[src/rtl/reg_file.sv]
// General-purpose register file: two combinational read ports, one write port.
// Register 0 optionally hardwired to zero.
module reg_file #(
    parameter int DATA_WIDTH = 32,
    parameter int ADDR_WIDTH = 5,
    parameter int ZERO_REG   = 1
) (
    input  logic                  clk,
    input  logic                  reset,
    input  logic [ADDR_WIDTH-1:0] rs1,
    input  logic [ADDR_WIDTH-1:0] rs2,
    input  logic [ADDR_WIDTH-1:0] rd,
    input  logic [DATA_WIDTH-1:0] din,
    input  logic                  enable,
    input  logic                  rw,
    output logic [DATA_WIDTH-1:0] out1,
    output logic [DATA_WIDTH-1:0] out2
);

    localparam int DEPTH = 2 ** ADDR_WIDTH;

    logic [DATA_WIDTH-1:0] regs [DEPTH];

    logic rd_is_zero;
    logic rs1_is_zero;
    logic rs2_is_zero;
    logic wr_en;

    assign rd_is_zero  = (ZERO_REG != 0) && (rd == '0);
    assign rs1_is_zero = (ZERO_REG != 0) && (rs1 == '0);
    assign rs2_is_zero = (ZERO_REG != 0) && (rs2 == '0);

    assign wr_en = enable && rw && !rd_is_zero;

    always_ff @(posedge clk) begin
        if (!reset) begin
            for (int i = 0; i < DEPTH; i++) begin
                regs[i] <= '0;
            end
        end else if (wr_en) begin
            regs[rd] <= din;
        end
    end

    // No bypass of din: a same-cycle write only becomes visible after the edge.
    always_comb begin
        out1 = '0;
        out2 = '0;
        if (enable) begin
            if (!rs1_is_zero) begin
                out1 = regs[rs1];
            end
            if (!rs2_is_zero) begin
                out2 = regs[rs2];
            end
        end
    end

endmodule

[config.mk]
export PLATFORM = asap7
export DESIGN_NAME = reg_file
export DESIGN_NICKNAME = d
export VERILOG_FILES = /design/src/rtl/reg_file.sv
export SDC_FILE = /design/constraint.sdc
export NUM_CORES = 2
export LEC_CHECK = 0
export ABC_AREA = 1
export BUFFER_PORTS_ARGS = -buffer_cell BUFx2_ASAP7_75t_R
export CORE_MARGIN = 1.5
export CORE_UTILIZATION = 55
export CORNER = WC
export CTS_CLUSTER_SIZE = 14
export DETAILED_ROUTE_END_ITERATION = 6
export PLACE_DENSITY = 0.74
export SLEW_MARGIN = 20
export SYNTH_ARGS = -nofsm -noshare
export SYNTH_HDL_FRONTEND = slang
export SYNTH_SLANG_ARGS = --single-unit
[constraint.sdc]
# times in ps, capacitances in fF
create_clock -name clk -period 400 [get_ports clk]
set_input_delay 20 -clock clk [delete_from_list [all_inputs] [get_ports clk]]
set_output_delay 20 -clock clk [all_outputs]
set_load 5 [all_outputs]
* After elaboration in Yosys (flattened, before gate mapping)
Memories as Yosys holds them, arrays and structs flattened.
Index checks and enable logic that the tools add are counted.
** Word-level totals
- Output and inout bits :: 64
- Input bits :: 51
- Logic and storage cells :: 19
- Flip-flop bits (word level) :: 0
- Memories :: 1
- RAM bits :: 1024
** Memories
- regs :: words 32, width 32, read ports 2, clocked after Yosys merged registers in 0, wr ports 32, RTL line 22 : logic [DATA_WIDTH-1:0] regs [DEPTH];
** Operators by class
- Reduce and logical (&&, ||, !) cells :: 7
- Multiplexer cells :: 11
** Operators with widths (number)
- $mux W32 :: 5
- $reduce_or A32 Y1 :: 1
- $logic_not A5 Y1 :: 3
- $mux W1 :: 5
- $mux W5 :: 1
- $logic_and A1 B1 Y1 :: 2
- $logic_not A1 Y1 :: 1

* Logic depth before layout (Yosys ltp)
- Word-level depth :: 8
- Mapped depth :: 10
- Mapped depth without buffers :: 8

* Worst setup path before layout
No wires, ideal clock.
- Kind :: input to output
- Start point :: input port rs1[1]
- End point :: output port out1[0]
- Stages on the path :: 10
- Path buffers :: 3
- Arrival time :: 385.9 ps
- Setup slack :: -5.9 ps
- Required time :: 380.0 ps
- Cells stage by stage :: BUFx2 INVx1 NAND2x1 BUFx2 BUFx2 NOR2x1 AOI211x1 NOR2x1 OAI21x1 NOR2x1
** On the way
- Word-level cells in the longest chain between the ends :: 3
- Elaborated cells on any way between the ends :: 4
- Those cells by class :: mux: 2; reduce/logical: 1; memory: 1
** RTL lines
- start: declaration :: RTL line 10 : input logic [ADDR_WIDTH-1:0] rs1,
- $mem_v2 Z32 W32 or $logic_not A5 Y1 (tied branches)
- $mux W32 (*) :: RTL line 50 : if (!rs1_is_zero) begin
- $mux W32 (*) :: RTL line 49 : if (enable) begin
- end: declaration :: RTL line 16 : output logic [DATA_WIDTH-1:0] out1,
Mark *: on every way between the ends. The rest lies on a longest branch, timed or not.

==> metrics.yaml <==
status:
  run_status: "finished with violations"
  violations: "setup timing"
sta:
  post-route-period-util_pct: 130
  fin_skew_ps: 0
  rsz0062_at_grt: "yes"
  setup_viol: 64
  fin_crit_ps: 519
  hold_ws_ps: 15.3
  max_freq_mhz: 1930
  hold_violations: 0
  max_slew_margin_pct: 24.5
  layout_setup_ws_ps: -119
  maxSlewViolCount: 0
  worst_pin_slew_ps: 242
clocking:
  h-tree-depth: 3
  cts_tree: "built"
  cts_inserted_buffers: 80
  ctsLongestPathBuffers: 3
  clk_latency_ps: 151
  numClockSinks: 992
  cts.reportedPaths.clkPinSlew_ps: 19
  clockRootBuffer: "BUFx8"
placement:
  dp.cells: 6709
  routabilityCongestion: 0.657
  dp_hpwl_mm: 19.9
  place_ws_ps: -72.2
  port_buffers: 114
detailed_routing:
  top_layer: "M7"
  vias: 70300
  wl_m3_mm: 13.8
  drc_errors: 0
  drt-total-wl_mm: 28.8
  viasPerCell: 9.58
  drtAntennaViolNets: 0
  routedWlPerCell_um: 3.92
  first_iter_violations: 1303
  first_pass_iters: 5
  wl_m4_mm: 5.58
  wl_m2_mm: 8.47
pwr:
  pwr-share-comb_pct: 18.4
  ir_drop_mv: 2.97
  power_frac_clock_pct: 36.2
  p_int_mw: 3.69
  leakage_nw: 12000
  p_sw_mw: 1.48
  powerDensity_nw_per_um2: 5390
  finalPower_mw: 5.18
  sequentialPowerShare_pct: 45.4
  swShare_pct: 28.6
finish:
  drive_above_1_share_pct: 28.4
  seqCellArea_um2: 289
  fill_cells: 7310
  multi_input_area_um2: 488
  nNetsFinal: 7031
  fin_cells: 7341
  largest_reg_flops: 992
  insertedDiodeCount: 0
  reg_top3: "regs (992)"
  syn_to_final_growth_pct: 14.2
  regMostFlops: "regs"
setup_path:
  r2r-end: "regs[31][0]"
  crit_path_end_kind: "output pin"
  r2r_cells: 3
  slowest_stage: "DFFHQNx1"
  cp_data_required_time_ps: 380
  worstPathArrival_ps: 499
  worst-path-max-fanout: 2
  crit_type: "register to output pin"
  crit-reg2reg-launch: "regs[31][0]"
  crit_family: "compound AO/OA/AOI/OAI gates"
  cpMostUsedCell: "AOI21x1"
  max_stage_delay_ps: 86
  cp-start-kind: "register"
  path_buf_inv: 2
  path_cells: "INVx1 > NAND2x1 > AOI21x1 > OAI21x1 > AOI21x1 > OAI21x1 > AOI21x1 > BUFx3"
  r2r_slack_ps: 192
synth:
  ys_ff_latch: 992
  syn_area_um2: 842
  yosysSeqAreaShare_pct: 34.3
  syn_area_per_cell_um2: 0.137
  syn_inst: 6130
  yosysWarnings: 1
  synth_cell_types: 26
  syn_nets: 6181
floorplan:
  row_count: 144
  initial_core_util_pct: 55.4
  core_area_um2: 1520
  die_w_um: 42.1
  die_h_um: 42.1
  die_area_um2: 1780
  ioPinCount: 115
min_path:
  holdPathEnd: "regs[5][7]"
  hp-class: "input pin to register"
  hold_depth: 5
  worstHoldStart: "din[7]"
global_routing:
  grt_usage_pct: 18.9
  grt_max_degree: 49
  first_global_vias: 59600
  grt_overflow: 0
  grt_pass1_wl_mm: 40.2
flow_run:
  max-cap-violations: 0
==> synth_stat cells, drive strengths merged <==
cell type / count / area (um2)
OAI22: 1039 / 151
OA21: 35 / 3.57
OR3: 7 / 0.612
OAI21: 763 / 89.0
AND3: 18 / 1.57
AND2: 338 / 29.6
NAND3: 51 / 8.18
NAND2: 274 / 24.1
AOI221: 7 / 1.43
NOR2: 400 / 35.1
INV: 389 / 17.1
AOI211: 197 / 34.5
BUF: 636 / 48.6
AOI22: 5 / 0.729
DFFHQN: 992 / 289
OR2: 25 / 2.19
AOI21: 530 / 61.8
AO21: 299 / 26.2
NOR3: 29 / 4.65
AO22: 96 / 12.6
==> layout by cell type, fill, tap and decap left out, types with 9 or more instances in the layout <==
cell type and n:
AOI211x1 197, INVx2 74, DFFHQNx1 992, OA21x2 35, OAI21x1 763, OAI22x1 1039, BUFx16f 72, NOR2x1 391
BUFx2 786, AOI21x1 530, AO21x1 298, NOR3x1 29, BUFx6f 296, BUFx5 57, AO22x1 96, NAND2x1 271
AND3x1 18, OR2x2 25, BUFx8 13, NOR2x2 9, INVx1 306, BUFx3 256, AND2x2 338, NAND3x1 51
==> logic make-up (layout without fill, tap and decap cells) <==
logic type	after synthesis	count (layout)	synth area share, %
flip-flops	992	992	34.3
AND/OR/NAND/NOR	1142	1142	12.6
AO/OA/AOI/OAI	2971	2971	45.3
buffers and inverters	1025	1875	7.80
==> what timing repair did <==
item                                   4_1_cts  5_1_grt
endpoints found under the hold margin      702        0
setup buffers                              308       84
setup endpoints to repair                   64       64
gates resized for setup                     97       17
hold buffers                               158        0
pin swaps                                  155      107
==> stage by stage <==
stage | setup TNS, ps | cell area, um2 | utilization [%]
after floorplan | -0.184 | 842 | -
after detailed placement | -10178 | 894 | 58.8
after global routing | -6820 | 962 | 63.3
after CTS | -5969 | 955 | 62.8
after global placement | -8251 | 894 | 58.8
final | -5591 | 962 | 63.3
==> power groups by stage <==
stage               logic [mW]  clock network, mW  registers (mW)
finish                   0.954               1.88            2.35
global route             0.969               1.93            2.35
CTS                      0.931               1.85            2.36
detailed placement       0.901                  0            2.42
global placement         0.896                  0            2.42
floorplan                0.638                  0            2.42
==> metal layers <==
metal  GRT usage, %  up-vias
M2             42.1    38400
M4             8.15      852
M7            0.200        -
M5             3.76       57
M1                -    23500
M6            0.150       10
M3             38.1     7570
==> how the worst max path moves through the flow <==
stage	slack (ps)	endpoint	depth (start not counted)	startpoint
after floorplan	-0.2	out1[24]	10	rs1[1]
final	-119	out1[7]	8	regs[4][7]
after global placement	-64	out1[8]	11	rs1[1]
after global routing	-131	out1[1]	8	regs[7][1]
after detailed placement	-72	out1[8]	11	rs1[1]
after CTS	-115	out1[7]	7	regs[3][7]
==> area by class of cell <==
class	count	area share, %
multi-input combinational	4113	50.7
sequential	992	30.1
timing repair buffer	1404	13.6
clock buffer	82	2.58
inverter	389	1.93
tap	361	1.09
==> tightest hold or removal path, stage by stage <==
cell and delay [ps]:
BUFx2 23, BUFx2 27, BUFx2 31, BUFx2 42
AO22x1 39
Note: power is estimated with default switching activity, not from simulation.
